[config.mk]
export PLATFORM = asap7
export DESIGN_NAME = enet_nios_ext_bus_master
export DESIGN_NICKNAME = d
export VERILOG_FILES = /design/src/rtl/enet_nios_ext_bus_master.sv
export SDC_FILE = /design/constraint.sdc
export NUM_CORES = 1
export LEC_CHECK = 0
export ABC_AREA = 1
export ABC_CLOCK_PERIOD_IN_PS = 360
export CORE_ASPECT_RATIO = 1.25
export CORE_MARGIN = 1
export CORE_UTILIZATION = 50
export CORNER = TC
export CTS_CLUSTER_SIZE = 24
export DETAILED_ROUTE_END_ITERATION = 10
export DONT_BUFFER_PORTS = 1
export PLACE_DENSITY = 0.68
export REMOVE_ABC_BUFFERS = 1
export SETUP_SLACK_MARGIN = 20.0
export SLEW_MARGIN = 20
export SYNTH_ARGS = -nofsm -noshare
export SYNTH_HDL_FRONTEND = slang
export SYNTH_SLANG_ARGS = --single-unit
[constraint.sdc]
# times in ps, capacitances in fF
create_clock -name clk -period 360 [get_ports clk]
set_input_delay 72 -clock clk [delete_from_list [all_inputs] [get_ports clk]]
set_output_delay 72 -clock clk [all_outputs]
set_load 5 [all_outputs]
[src/rtl/enet_nios_ext_bus_master.sv]
// enet_nios_ext_bus_master
//   Turns single Avalon-style slave transfers into timed cycles on the
//   Ethernet controller's asynchronous 16-bit host bus. Each cycle has
//   SETUP, STROBE and HOLD phases timed by a loadable down-counter. A
//   synchronized ready input can stretch the strobe, up to TIMEOUT_CYC
//   extra clocks, after which a sticky timeout flag is raised.
// Ports
//   clk, aclr (async, active high), sclr (sync clear / abort)
//   av_*  : Nios-side slave (chipselect/read/write/address/writedata in,
//           readdata/waitrequest/timeout out)
//   ext_* : external bus (cs_n/rd_n/wr_n/addr/data_out/data_oe out,
//           data_in/rdy in)
module enet_nios_ext_bus_master #(
  parameter int ADDR_W      = 4,
  parameter int DATA_W      = 16,
  parameter int SETUP_CYC   = 1,
  parameter int STROBE_CYC  = 3,
  parameter int HOLD_CYC    = 1,
  parameter int TIMEOUT_CYC = 64
) (
  input  logic              clk,
  input  logic              aclr,
  input  logic              sclr,
  input  logic              av_chipselect,
  input  logic              av_read,
  input  logic              av_write,
  input  logic [ADDR_W-1:0] av_address,
  input  logic [DATA_W-1:0] av_writedata,
  output logic [DATA_W-1:0] av_readdata,
  output logic              av_waitrequest,
  output logic              av_timeout,
  output logic              ext_cs_n,
  output logic              ext_rd_n,
  output logic              ext_wr_n,
  output logic [ADDR_W-1:0] ext_addr,
  output logic [DATA_W-1:0] ext_data_out,
  output logic              ext_data_oe,
  input  logic [DATA_W-1:0] ext_data_in,
  input  logic              ext_rdy
);

  typedef enum logic [2:0] {S_IDLE, S_SETUP, S_STROBE, S_HOLD, S_DONE} state_t;

  localparam logic [7:0] SETUP_LD  = 8'(SETUP_CYC - 1);
  localparam logic [7:0] STROBE_LD = 8'(STROBE_CYC - 1);
  localparam logic [7:0] HOLD_LD   = 8'(HOLD_CYC - 1);
  localparam logic [9:0] TO_LIM    = 10'(TIMEOUT_CYC);

  state_t              state_q;
  logic [7:0]          cnt_q;
  logic [9:0]          ext_q;     // strobe extension clocks while rdy_s low
  logic                rdy_m_q, rdy_s_q;
  logic                is_rd_q;
  logic                cs_n_q, rd_n_q, wr_n_q, oe_q, to_q;
  logic [ADDR_W-1:0]   addr_q;
  logic [DATA_W-1:0]   dout_q, rdata_q;
  logic                req;

  assign req            = av_chipselect & (av_read | av_write);
  assign av_waitrequest = req & (state_q != S_DONE);
  assign av_readdata    = rdata_q;
  assign av_timeout     = to_q;
  assign ext_cs_n       = cs_n_q;
  assign ext_rd_n       = rd_n_q;
  assign ext_wr_n       = wr_n_q;
  assign ext_addr       = addr_q;
  assign ext_data_out   = dout_q;
  assign ext_data_oe    = oe_q;

  // Bus outputs are registered and updated together with the state they
  // belong to, so they change on the same edge the phase is entered.
  always_ff @(posedge clk or posedge aclr) begin
    if (aclr) begin
      state_q <= S_IDLE;
      cnt_q   <= '0;
      ext_q   <= '0;
      rdy_m_q <= 1'b0;
      rdy_s_q <= 1'b0;
      is_rd_q <= 1'b0;
      cs_n_q  <= 1'b1;
      rd_n_q  <= 1'b1;
      wr_n_q  <= 1'b1;
      oe_q    <= 1'b0;
      to_q    <= 1'b0;
      addr_q  <= '0;
      dout_q  <= '0;
      rdata_q <= '0;
    end else if (sclr) begin
      // Abort: the transfer in flight is abandoned, not completed.
      state_q <= S_IDLE;
      cnt_q   <= '0;
      ext_q   <= '0;
      rdy_m_q <= 1'b0;
      rdy_s_q <= 1'b0;
      is_rd_q <= 1'b0;
      cs_n_q  <= 1'b1;
      rd_n_q  <= 1'b1;
      wr_n_q  <= 1'b1;
      oe_q    <= 1'b0;
      to_q    <= 1'b0;
      addr_q  <= '0;
      dout_q  <= '0;
      rdata_q <= '0;
    end else begin
      rdy_m_q <= ext_rdy;
      rdy_s_q <= rdy_m_q;
      case (state_q)
        S_IDLE: if (req) begin
          addr_q  <= av_address;
          dout_q  <= av_writedata;
          is_rd_q <= av_read;           // read wins if both are set
          cnt_q   <= SETUP_LD;
          cs_n_q  <= 1'b0;
          oe_q    <= ~av_read;
          state_q <= S_SETUP;
        end
        S_SETUP: if (cnt_q == 8'd0) begin
          cnt_q   <= STROBE_LD;
          ext_q   <= '0;
          rd_n_q  <= ~is_rd_q;
          wr_n_q  <= is_rd_q;
          state_q <= S_STROBE;
        end else begin
          cnt_q <= cnt_q - 8'd1;
        end
        S_STROBE: if (cnt_q != 8'd0) begin
          cnt_q <= cnt_q - 8'd1;
        end else if (rdy_s_q) begin
          // Ready has priority over the timeout on the same clock.
          if (is_rd_q) rdata_q <= ext_data_in;
          cnt_q   <= HOLD_LD;
          rd_n_q  <= 1'b1;
          wr_n_q  <= 1'b1;
          state_q <= S_HOLD;
        end else if (ext_q == TO_LIM) begin
          to_q    <= 1'b1;
          if (is_rd_q) rdata_q <= '1;
          cnt_q   <= HOLD_LD;
          rd_n_q  <= 1'b1;
          wr_n_q  <= 1'b1;
          state_q <= S_HOLD;
        end else begin
          ext_q <= ext_q + 10'd1;
        end
        S_HOLD: if (cnt_q == 8'd0) begin
          cs_n_q  <= 1'b1;
          oe_q    <= 1'b0;
          state_q <= S_DONE;
        end else begin
          cnt_q <= cnt_q - 8'd1;
        end
        S_DONE:  state_q <= S_IDLE;
        default: state_q <= S_IDLE;
      endcase
    end
  end

endmodule

[asap7_excerpts/config.mk]
# Excerpt of asap7/config.mk
# A value set with ?= is a default, which the design's own settings replace.
export DONT_USE_CELLS          = *x1p*_ASAP7* *xp*_ASAP7*
export DONT_USE_CELLS          += SDF* ICG*
export PLACE_DENSITY ?= 0.60
export MIN_ROUTING_LAYER       ?= M2
export MIN_CLK_ROUTING_LAYER   ?= M4
export MAX_ROUTING_LAYER       ?= M7
[asap7_excerpts/tech.lef]
# Excerpt of asap7/lef/asap7_tech_1x_201209.lef
LAYER M1
  TYPE ROUTING ;
  DIRECTION VERTICAL ;
  PITCH 0.036 ;
  WIDTH 0.018 ;
END M1
LAYER M2
  TYPE ROUTING ;
  DIRECTION HORIZONTAL ;
  WIDTH 0.018 ;
  PITCH 0.045 0.036 ;
END M2
LAYER M3
  TYPE ROUTING ;
  DIRECTION VERTICAL ;
  PITCH 0.036 ;
  WIDTH 0.018 ;
END M3
LAYER M4
  TYPE ROUTING ;
  DIRECTION HORIZONTAL ;
  PITCH 0.048 ;
  WIDTH 0.024 ;
END M4
LAYER M5
  TYPE ROUTING ;
  DIRECTION VERTICAL ;
  PITCH 0.048 ;
  WIDTH 0.024 ;
END M5
LAYER M6
  TYPE ROUTING ;
  DIRECTION HORIZONTAL ;
  PITCH 0.064 ;
  WIDTH 0.032 ;
END M6
LAYER M7
  TYPE ROUTING ;
  DIRECTION VERTICAL ;
  PITCH 0.064 ;
  WIDTH 0.032 ;
  TYPE ROUTING ;
  DIRECTION VERTICAL ;
END M7
# Excerpt of asap7/lef/asap7sc7p5t_28_R_1x_220121a.lef
SITE asap7sc7p5t
  CLASS CORE ;
  SIZE 0.054 BY 0.270 ;
END asap7sc7p5t
[asap7_excerpts/setRC.tcl]
# Excerpt of asap7/setRC.tcl
# kohm/um and fF/um, for estimates until the routed wires are extracted.
set_layer_rc -layer M2 -resistance 4.62311E-02 -capacitance 1.84542E-01
set_layer_rc -layer M3 -resistance 3.63251E-02 -capacitance 1.53955E-01
set_layer_rc -layer M4 -resistance 2.03083E-02 -capacitance 1.89434E-01
set_layer_rc -layer M5 -resistance 1.93005E-02 -capacitance 1.71593E-01
set_layer_rc -layer M6 -resistance 1.18619E-02 -capacitance 1.76146E-01
set_layer_rc -layer M7 -resistance 1.25311E-02 -capacitance 1.47030E-01
set_wire_rc -signal -resistance 3.23151E-02 -capacitance 1.73323E-01
set_wire_rc -clock -resistance 5.13971E-02 -capacitance 1.44549E-01
[asap7_excerpts/cells.lib]
/* An excerpt, not the whole library; the values are those that the flow read. Cells: for some kinds
   of gate, the type with the most instances after synthesis of run 1. It also covers part of the
   worst setup path after synthesis of run 1. Some of that path's arcs have their delay table, in
   full. Of an arc's conditions, only those that set its delay on the path are kept. The other
   tables are samples, cut to their first index points. Units and nominal conditions, the same in
   each file, are given once. Everything else is left out. */
/* asap7/lib/NLDM/asap7sc7p5t_INVBUF_RVT_TT_nldm_220122.lib.gz */
library (asap7sc7p5t_INVBUF_RVT_TT_nldm_211120) {
  delay_model : table_lookup;
  capacitive_load_unit (1,ff);
  leakage_power_unit : "1pW";
  time_unit : "1ps";
  voltage_unit : "1V";
  nom_temperature : 25;
  nom_voltage : 0.7;
  operating_conditions (PVT_0P7V_25C) {
    process : 1;
    temperature : 25;
    voltage : 0.7;
  }
  lu_table_template (delay_template_7x7_x1) {
    variable_1 : input_net_transition;
    variable_2 : total_output_net_capacitance;
  }
  cell (BUFx4f_ASAP7_75t_R) {
    area : 0.11664;
    pin (Y) {
      direction : output;
      function : "A";
      max_capacitance : 184.32;
      timing () {
        related_pin : "A";
        timing_sense : positive_unate;
        timing_type : combinational;
        cell_rise (delay_template_7x7_x1) {
          index_1 ("5, 10, 20, 40, 80, 160, 320");
          index_2 ("2.88, 5.76, 11.52, 23.04, 46.08, 92.16, 184.32");
          values ( \
            "16.4517, 19.7201, 25.7617, 37.3911, 60.3865, 106.334, 197.976", \
            "18.1406, 21.4667, 27.5154, 39.1462, 62.1463, 108.011, 199.651", \
            "21.4466, 24.7324, 30.7449, 42.3014, 65.3089, 111.178, 202.82", \
            "26.5543, 29.9432, 36.0322, 47.7255, 70.6173, 116.476, 208.111", \
            "33.5694, 37.0291, 43.1207, 54.7874, 77.8229, 123.516, 215.26", \
            "42.7992, 46.5613, 52.7835, 64.3543, 87.3616, 133.341, 225.055", \
            "54.4709, 58.7479, 65.3142, 77.0035, 99.8476, 146.332, 237.401" \
          );
        }
      }
    }
    pin (A) {
      direction : input;
      capacitance : 1.00419;
    }
  }
  cell (INVx1_ASAP7_75t_R) {
    area : 0.04374;
    leakage_power () {
      value : 51.1588;
    }
    pin (Y) {
      direction : output;
      function : "!A";
      max_capacitance : 46.08;
    }
    pin (A) {
      direction : input;
      capacitance : 0.619928;
    }
  }
}
/* asap7/lib/NLDM/asap7sc7p5t_OA_RVT_TT_nldm_211120.lib.gz */
library (asap7sc7p5t_OA_RVT_TT_nldm_211120) {
  lu_table_template (delay_template_7x7_x1) {
    variable_1 : input_net_transition;
    variable_2 : total_output_net_capacitance;
  }
  cell (OAI21x1_ASAP7_75t_R) {
    area : 0.11664;
    pin (Y) {
      direction : output;
      function : "(!A1 * !A2) + (!B)";
      max_capacitance : 46.08;
      timing () {
        related_pin : "B";
        timing_sense : negative_unate;
        timing_type : combinational;
        when : "(!A1 * A2)";
        cell_rise (delay_template_7x7_x1) {
          index_1 ("5, 10, 20, 40, 80, 160, 320");
          index_2 ("0.72, 1.44, 2.88, 5.76, 11.52, 23.04, 46.08");
          values ( \
            "5.88369, 7.38164, 10.3578, 16.1743, 27.6714, 50.6539, 96.2304", \
            "7.60253, 9.22537, 12.1412, 17.976, 29.5605, 52.441, 97.9558", \
            "10.0604, 12.2765, 15.8883, 21.7398, 33.3176, 56.1454, 101.611", \
            "13.3827, 16.5399, 21.5145, 29.0774, 40.9278, 63.4128, 109.339", \
            "17.9001, 22.2885, 29.1687, 39.7426, 55.1024, 79.0053, 123.973", \
            "23.9921, 30.0369, 39.4875, 54.3169, 75.889, 107.361, 154.853", \
            "32.6278, 40.5544, 53.4187, 73.6242, 103.975, 147.918, 211.22" \
          );
        }
      }
    }
    pin (A1) {
      direction : input;
      capacitance : 1.1124;
    }
    pin (A2) {
      direction : input;
      capacitance : 0.952497;
    }
    pin (B) {
      direction : input;
      capacitance : 1.25069;
    }
  }
}
/* asap7/lib/NLDM/asap7sc7p5t_SEQ_RVT_TT_nldm_220123.lib */
library (asap7sc7p5t_SEQ_RVT_TT_nldm_220123) {
  lu_table_template (delay_template_7x7) {
    variable_1 : input_net_transition;
    variable_2 : total_output_net_capacitance;
  }
  power_lut_template (passive_power_template_7x1) {
    variable_1 : input_transition_time;
  }
  cell (DFFASRHQNx1_ASAP7_75t_R) {
    area : 0.37908;
    leakage_power () {
      value : 288.555;
    }
    pin (QN) {
      direction : output;
      function : "IQN";
      max_capacitance : 46.08;
      timing () {
        related_pin : "CLK";
        timing_sense : non_unate;
        timing_type : rising_edge;
        cell_fall (delay_template_7x7) {
          index_1 ("5, 10, 20, 40, 80, 160, 320");
          index_2 ("0.72, 1.44, 2.88, 5.76, 11.52, 23.04, 46.08");
          values ( \
            "52.3163, 58.133, 67.2161, 80.6453, 102.26, 141.037, 216.121", \
            "54.0278, 59.8579, 68.9454, 82.3745, 103.994, 142.767, 217.848", \
            "57.3852, 63.2169, 72.3062, 85.7377, 107.359, 146.133, 221.215", \
            "63.0432, 68.8819, 77.9739, 91.4094, 113.046, 151.79, 226.828", \
            "71.2421, 77.1001, 86.1947, 99.6339, 121.274, 160.028, 235.072", \
            "82.509, 88.3227, 97.4044, 110.844, 132.466, 171.227, 246.26", \
            "97.6352, 103.419, 112.47, 125.896, 147.549, 186.348, 261.403" \
          );
        }
      }
    }
    pin (CLK) {
      direction : input;
      capacitance : 0.462899;
      internal_power () {
        when : "(!D * !RESETN * !SETN * !QN)";
        rise_power (passive_power_template_7x1) {
          index_1 ("5, 10, 20");
          values ( \
            "0.267014, 0.264108, 0.259228" \
          );
        }
      }
    }
    pin (D) {
      direction : input;
      capacitance : 0.561679;
    }
    pin (RESETN) {
      direction : input;
      capacitance : 0.73979;
    }
    pin (SETN) {
      direction : input;
      capacitance : 1.07945;
    }
    ff (IQN,IQNN) {
      clear : "!SETN";
      clocked_on : "CLK";
      next_state : "!D";
      preset : "!RESETN";
    }
  }
}
/* asap7/lib/NLDM/asap7sc7p5t_SIMPLE_RVT_TT_nldm_211120.lib.gz */
library (asap7sc7p5t_SIMPLE_RVT_TT_nldm_211120) {
  cell (NAND2x1_ASAP7_75t_R) {
    area : 0.08748;
    leakage_power () {
      value : 91.2355;
    }
    pin (Y) {
      direction : output;
      function : "(!A) + (!B)";
      max_capacitance : 46.08;
    }
    pin (A) {
      direction : input;
      capacitance : 0.990183;
    }
    pin (B) {
      direction : input;
      capacitance : 0.990331;
    }
  }
}
# After elaboration in Yosys (flattened, before gate mapping)
# Cells that the tools add are included.
[classes]
n_reduce_logical = 20
add_sub_neg = 2
n_mux = 61
bitwise_logic = 5
eq_ne = 16
[ops]
columns = ["operator", "n"]
rows = [
  ["$mux 16", 10],
  ["$mux 8", 7],
  ["$mux 10", 5],
  ["$pmux 8 s4", 1],
  ["$ne 3x3->1 const B", 8],
  ["$mux 1", 22],
  ["$mux 3", 7],
  ["$pmux 10 s2", 1],
  ["$reduce_and 4->1", 4],
  ["$mux 4", 3],
  ["$pmux 3 s4", 1],
  ["$add 10x1->10 const B", 1],
  ["$eq 10x7->1 const B", 1],
  ["$reduce_and 5->1", 2],
  ["$reduce_bool 2->1", 5],
  ["$reduce_bool 3->1", 3],
  ["$logic_not 8->1", 1],
  ["$pmux 1 s2", 4],
  ["$reduce_bool 8->1", 1],
  ["$sub 8x1->8 const B", 1],
  ["$eq 3x2->1 const B", 2],
  ["$ne 5x5->1 const B", 1],
  ["$reduce_bool 5->1", 1],
  ["$ne 2x2->1 const B", 2],
  ["8 further kinds", 10],
]
[totals]
regBits = 65
input_bits = 43
elab_cells = 118

# Depth between registers and ports, before layout
# Gate-level depths: netlist of run 1.
[depth]
depth_word = 6
ltp_mapped = 10

# Worst setup path before layout of run 1
# Ideal clock, no wire load.
[synth_path]
kind = "register to register"
start = "reg state_q[1]"
end = "reg cnt_q[4]"
path_stages_with_launch = 9
path_buffers = 2
t_required_ps = 334.6
arrival_time_ps = 273.7
slack_ps = 60.9
setup_ps = 25.4
cell_sequence = "DFFASRHQNx1 INVx2 AND3x1 BUFx3 AOI21x1 OAI21x1 BUFx4f NAND2x1 OAI21x1"
[synth_via]
elab_chain_cells = 3
word_cells_on_any_way = 11
[synth_lines]
columns = ["item", "line", "text"]
rows = [
  ["from (decl)", "49", "state_t state_q;"],
  ["from (signal assigned)", "74", "state_q <= S_IDLE;"],
  ["from (signal assigned)", "90", "state_q <= S_IDLE;"],
  ["from (signal assigned)", "115", "state_q <= S_SETUP;"],
  ["$eq 3x2->1 (tied with other cells)", "107", "case (state_q)"],
  ["$ne 5x5->1 (no source line) (tied with other cells)", "n/a", ""],
  ["$reduce_and 4->1 (no source line) or $mux 8 (tied branches)", "n/a", ""],
  ["to (signal assigned)", "124", "cnt_q <= cnt_q - 8'd1;"],
  ["to (signal assigned)", "127", "cnt_q <= cnt_q - 8'd1;"],
  ["to (signal assigned)", "150", "cnt_q <= cnt_q - 8'd1;"],
  ["to (decl)", "50", "logic [7:0] cnt_q;"],
]
# Parallel ways exist; a longest one is shown, timed or not.
# A chain may end at the register's enable or synchronous reset.

# Final worst setup path of run 1
[layout_path]
start = "reg cnt_q[0]"
end = "reg ext_q[5]"
[layout_via]
elab_chain_cells = 3
word_cells_on_any_way = 5
[layout_lines]
columns = ["item", "line", "text"]
rows = [
  ["$reduce_bool 8->1 or $logic_not 8->1 (tied branches)", "126, 117", ""],
  ["$ne 3x3->1 (no source line)", "n/a", ""],
  ["$reduce_and 5->1 (no source line) *", "n/a", ""],
  ["to (signal assigned)", "143", "ext_q <= ext_q + 10'd1;"],
  ["to (decl)", "51", "logic [9:0] ext_q;"],
]
# Every way passes the cells marked *; elsewhere a longest branch is shown, timed or not.

# Use of the excerpt's cells after synthesis of run 1
[synth_cells_by_type]
columns = ["cell_type", "n", "total_area_um2"]
rows = [
  ["INVx1", 80, 3.499],
  ["DFFASRHQNx1", 65, 24.640],
  ["NAND2x1", 59, 5.161],
  ["OAI21x1", 32, 3.732],
  ["BUFx4f", 1, 0.117],
  ["other types (19)", 202, 20.543],
  ["all cells", 439, 57.693],
]

# Cell delays on the worst setup path before layout of run 1
# Ideal clock, no wire load.
[synth_path_start]
kind = "register to register"
launch_clk_at_ps = 0.0
[synth_arcs]
columns = ["cell_type", "arc", "edge_in_out", "input_slew_ps", "load_cap_fF", "cell_delay_ps", "t_out_ps"]
rows = [
  ["DFFASRHQNx1", "CLK to QN", "rise to fall", 0.0, 3.15, 66.7, 66.7],
  ["INVx2", "A to Y", "fall to rise", 39.9, 2.80, 19.8, 86.5],
  ["AND3x1", "A to Y", "rise to rise", 22.5, 3.26, 38.4, 124.9],
  ["BUFx3", "A to Y", "rise to rise", 34.5, 7.65, 33.4, 158.4],
  ["AOI21x1", "A1 to Y", "rise to fall", 26.9, 0.95, 14.5, 172.8],
  ["OAI21x1", "A2 to Y", "fall to rise", 15.9, 6.94, 37.5, 210.3],
  ["BUFx4f", "A to Y", "rise to rise", 70.3, 10.88, 40.7, 251.1],
  ["NAND2x1", "B to Y", "rise to fall", 29.0, 1.25, 13.9, 265.0],
  ["OAI21x1", "B to Y", "fall to rise", 16.1, 0.56, 8.7, 273.7],
]
[synth_capture]
arrival_time_ps = 273.7
t_required_ps = 334.6
slack_ps = 60.9

==> flow_metrics.tcl, run 1 <==
set metrics [dict create \
    ant_nets 0 \
    pre_cts_ws_ps 38.0 \
    cts_made_buffers 9 \
    synth.top_cell.area_share 0.427 \
    clock_skew_ps 5.09 \
    drc_errors 0 \
    p_per_area_nw_per_um2 16900 \
    cts_sinks 65 \
    cts_buffer_depth 2 \
    post_drt_wl_per_cell_um 1.72 \
    syn_area_per_cell_um2 0.131 \
    ff2ff_path_depth 8 \
    fin_nets 549 \
    ioPinCount 85 \
    hold_path.class "input port to register" \
    viasPerCell 6.40 \
    hold_viol_final 0 \
    yosysTopAreaCell "DFFASRHQNx1" \
    synth_cells 439 \
    period_share 0.899 \
    peakVddDrop_v 0.00472 \
    fin_util 0.565 \
    setup_viol 0 \
    core_area_um2 114 \
    port_buffers 0 \
    start_util 0.508 \
    cts_tree "built" \
    cp-end-kind "register" \
    final.min_clock_period_ps 323 \
    grt_max_degree 39 \
    slew_viol_final 0 \
    synthDistinctLibCells 24 \
    synth_warnings 1 \
    outcome "finished, final reports clean" \
    p_leak_nw 40.9 \
    grt_pass1_vias 3531 \
    arrival_ps 367 \
    die_y_um 14.0 \
    grtUsagem2 0.174 \
    vias 3825 \
    track_usage 0.0785 \
    top_usage_layer "M2" \
    path_clk_slew_ps 23 \
    syn_area_um2 57.7 \
    crit_required_ps 404 \
    yosys-top-cells-count "80 x INVx1, 65 x DFFASRHQNx1, 59 x NAND2x1" \
    worstSkewPairLatency_ps 63 \
    place_congestion 0.539 \
    hpwl_um 774 \
    start_kind "register" \
    die_area_um2 163 \
    slew_headroom 0.549 \
    globalRoutem4Util 0.0211 \
    drv_cap 0 \
    yosys.cell_count.top_type "INVx1" \
    worstPathMaxFanout 10 \
    drive_gt1_frac 0.165 \
    grt_pass1_wl_mm 1.66 \
    root_buffer "BUFx4" \
    synthFlopType "DFFASRHQNx1" \
    grt-ovfl-total 0 \
    hold_path_depth 1 \
    ys_seq_elements 65 \
    syn_to_final_growth_pct 11.2 \
    rsz0062_at_grt "false" \
    crit_type "register to register" \
    n_fill_cell 643 \
    first_iter_violations 58 \
    yosysSeqAreaShare 0.427 \
    clock.fmax_mhz 3090 \
    async_reset_ff_frac 1.00 \
    dr.pass1.iters 3 \
    diodes 0 \
    rows 44 \
    m3_usage 0.154 \
    die_w_um 11.6 \
    cts_setup_buffers 0 \
    reg2reg_slack_ps 37 \
    routed_wl_mm 1.03 \
    worst_slack_ps 36.5 \
    synth.area.top_cells "DFFASRHQNx1 43%, NAND2x1 8.9%, OAI21x1 6.5%" \
    h-tree-depth 3 \
    worst_slew_pin_slew_ps 144 \
]
==> per-stage QoR <==
step,instance area (µm²),instances,setup TNS (ps),power [mW],hold slack (ps)
2_1_floorplan,58.9,484,-148,0.873,52.3
3_3_place_gp,62.5,582,0,0.941,54.5
3_5_place_dp,62.5,582,0,0.947,54.3
4_1_cts,64.1,597,0,1.09,0.806
5_1_grt,64.1,598,0,1.13,7.96
6_report,64.1,598,0,1.09,11.9
==> sequential cells by signal, summed over array words and instances, names as in the netlist <==
signal        cells
is_rd_q           1
cnt_q             8
ext_cs_n          1
ext_rd_n          1
rdy_m_q           1
ext_q            10
state_q           3
ext_wr_n          1
rdy_s_q           1
ext_data_oe       1
av_timeout        1
ext_addr          4
av_readdata      16
ext_data_out     16
==> cell type report <==
type                    count  area [µm²]  area share
flip-flops and latches     65        24.6       0.384
clock inverters             2       0.160     0.00250
tie cells                  65        2.84      0.0443
repair buffers             11        1.06      0.0166
multi-input cells         270        27.7       0.431
inverters                  84        3.78      0.0589
clock buffers              13        1.41      0.0221
well taps                  88        2.57      0.0400
==> worst paths after layout <==
path                                from          to
min in group asynchronous           aclr  av_timeout
worst max-delay path            cnt_q[0]    ext_q[5]
worst max register to register  cnt_q[0]    ext_q[5]
max in group asynchronous           aclr    ext_q[8]
worst min register to register   rdy_m_q     rdy_s_q
worst min-delay path             ext_rdy     rdy_m_q
==> cells by family after synthesis <==
kind of cell / synth area share
XOR/XNOR: 0.0111
AO/OA/AOI/OAI: 0.205
other: 0.000758
buffers and inverters: 0.0925
flip-flops: 0.427
AND/OR/NAND/NOR: 0.263
==> worst max-delay path, cell delays in order, from the launching register on <==
cell	delay, ps
DFFASRHQNx1	77
NAND2x2	36
NOR2x2	28
NAND3x2	24
OAI21x1	23
OAI21x1	40
BUFx6f	36
NOR3x1	21
NOR2x1	15
==> metal layers <==
layer  vias to the layer above  wire (µm)
M7                           -          0
M6                           0          0
M5                           0         55
M4                          56         92
M3                         203        487
M2                        2117        394
M1                        1449          -
==> repair_timing <==
item                                   CTS  global route
hold buffers                             0             1
endpoints found under the hold margin    0             1
gates resized for setup                  0             0
==> power by group <==
group | internal (mW) | switching, mW | total, mW
clock network | 0.0711 | 0.0747 | 0.146
logic | 0.201 | 0.408 | 0.610
registers | 0.277 | 0.0525 | 0.330
total | 0.550 | 0.536 | 1.09
==> placed cells by master, fill, tap and decap left out, drive strengths merged <==
cell type	count
INV	86
DFFASRHQN	65
TIEHI	65
NAND2	63
OA21	36
OAI21	32
AND3	30
NOR2	30
AO21	28
BUF	24
AOI21	17
NOR3	11
NAND3	8
AND2	7
XOR2	4
OR3	4
(Power assumes the default switching activity.)
==> run 2: changes to the inputs <==
Settings changed: CORE_ASPECT_RATIO 1.25 to unset, PLACE_DENSITY 0.68 to unset, PLACE_DENSITY_LB_ADDON set to 0.12.
==> run 2 against run 1 <==
  * Routed wire length rose by 1.6%
  * Non-clock buffer count increased by 1
  * Critical path depth did not move
  * Clock-buffer cell count fell by 3
  * Setup slack worse by 6.0 ps
  * Maximum frequency down 1.8%
  * Hold slack worse by 2.1 ps
  * Critical path type unchanged
  * Largest cell class unchanged
==> flow_metrics.tcl, run 2 (synthesized netlist as in run 1, its figures left out) <==
set metrics [dict create \
    mostFrequentLayoutCell "INVx1" \
    h-tree-depth 3 \
    place_congestion 0.526 \
    worstSkewPairLatency_ps 62 \
    cp-end-kind "register" \
    p_int_mw 0.528 \
    ioPinCount 85 \
    n_fill_cell 651 \
    cts_tree "built" \
    drc_errors 0 \
    drive_gt1_frac 0.168 \
    seq_power_share 0.308 \
    dr.pass1.iters 4 \
    p_leak_nw 41.0 \
    hold_viol_final 0 \
    start_kind "register" \
    peakVddDrop_v 0.00706 \
    cts_sinks 65 \
    power_frac_clock 0.131 \
    multi_input_area_um2 27.7 \
    ant_nets 0 \
    syn_to_final_growth_pct 10.7 \
    start_util 0.512 \
    die_y_um 12.7 \
    crit_type "register to register" \
    pre_cts_ws_ps 27.7 \
    routed_wl_mm 1.05 \
    clock_skew_ps 3.56 \
    first_iter_violations 54 \
    cts_setup_buffers 0 \
    period_share 0.915 \
    seq_area_um2 24.6 \
    final.min_clock_period_ps 329 \
    arrival_ps 374 \
    grt_max_degree 33 \
    grt-ovfl-total 0 \
    die_area_um2 162 \
    grt_pass1_wl_mm 1.73 \
    core_area_um2 113 \
    viasPerCell 6.40 \
    crit_required_ps 404 \
    drv_cap 0 \
    post_drt_wl_per_cell_um 1.77 \
    grt_pass1_vias 3495 \
    rows 39 \
    hold_path.class "input port to register" \
    rsz0062_at_grt "false" \
    vias 3775 \
    worst_slew_pin_slew_ps 144 \
    diodes 0 \
    cts_buffer_depth 2 \
    port_buffers 0 \
    slew_viol_final 0 \
    sw_frac_of_total 0.508 \
    setup_viol 0 \
    slew_headroom 0.549 \
    fin_nets 550 \
    worst_slack_ps 30.6 \
    root_buffer "BUFx4" \
    worstPathMaxFanout 10 \
    hpwl_um 783 \
    clock.fmax_mhz 3040 \
    cts_made_buffers 9 \
    path_clk_slew_ps 23 \
    setup-tns-final_ps 0 \
    p_switching_mw 0.545 \
    p_comb_frac 0.562 \
    final_cell_mix "79 x INVx1, 65 x DFFASRHQNx1, 65 x TIEHIx1" \
    outcome "finished, final reports clean" \
    p_per_area_nw_per_um2 16800 \
    die_w_um 12.7 \
    track_usage 0.0814 \
]
-- run 2: repair_timing --
| action | CTS | global route |
|---|---|---|
| hold endpoints to repair | 1 | 0 |
| resized for setup | 0 | 1 |
| hold buffers | 1 | 0 |
| endpoints found under the setup margin | 0 | 6 |
-- run 2: path summary, 6_finish.rpt --
check	from	to	slack [ps]	depth (start not counted)
worst max-delay path	cnt_q[0]	ext_q[5]	31	8
worst min-delay path	ext_rdy	rdy_m_q	10	1
worst max register to register	cnt_q[0]	ext_q[5]	31	8
worst min register to register	rdy_m_q	rdy_s_q	53	1
max in group asynchronous	aclr	ext_data_out[9]	240	2
min in group asynchronous	aclr	av_readdata[2]	17	1
-- run 2: routing by layer --
metal / wire length (µm) / global-route usage / part of all wire / up-vias
M1: - / - / - / 1452
M2: 411 / 0.198 / 0.39 / 2083
M3: 495 / 0.150 / 0.47 / 179
M4: 85 / 0.0208 / 0.081 / 61
M5: 53 / 0.0328 / 0.051 / 0
M6: 0 / 0 / 0 / 0
M7: 0 / 0 / 0 / -
-- run 2: cell type report --
type | instances | share of cell area
Clock buffer | 10 | 0.0155
Clock inverter | 6 | 0.00822
Inverter | 84 | 0.0591
Multi-Input combinational cell | 270 | 0.433
Sequential cell | 65 | 0.386
Tap cell | 78 | 0.0356
Tie cell | 65 | 0.0445
Timing Repair Buffer | 12 | 0.0176
-- run 2: power by group through the flow --
stage / registers (mW) / logic [mW] / clock network, mW
after floorplan: 0.330 / 0.543 / 0
final: 0.330 / 0.603 / 0.140
after CTS: 0.330 / 0.606 / 0.143
after detailed placement: 0.336 / 0.604 / 0
after global placement: 0.334 / 0.599 / 0
after global routing: 0.335 / 0.632 / 0.150
-- run 2: worst max-delay path, stage by stage (launching register included) --
cell         delay [ps]
DFFASRHQNx1          77
NAND2x2              36
NOR2x2               28
NAND3x2              25
OAI21x1              23
OAI21x1              39
BUFx4f               40
NOR3x1               25
NOR2x1               13
-- run 2: through the flow --
stage | power, mW | instances | util | instance area (µm²) | hold slack (ps)
floorplan | 0.873 | 484 | - | 58.9 | 52.3
global placement | 0.934 | 573 | 0.553 | 62.2 | 57.0
detailed placement | 0.940 | 573 | 0.553 | 62.2 | 57.8
CTS | 1.08 | 590 | 0.567 | 63.8 | 8.24
global route | 1.12 | 590 | 0.567 | 63.8 | 5.68
finish | 1.07 | 590 | 0.567 | 63.8 | 9.81
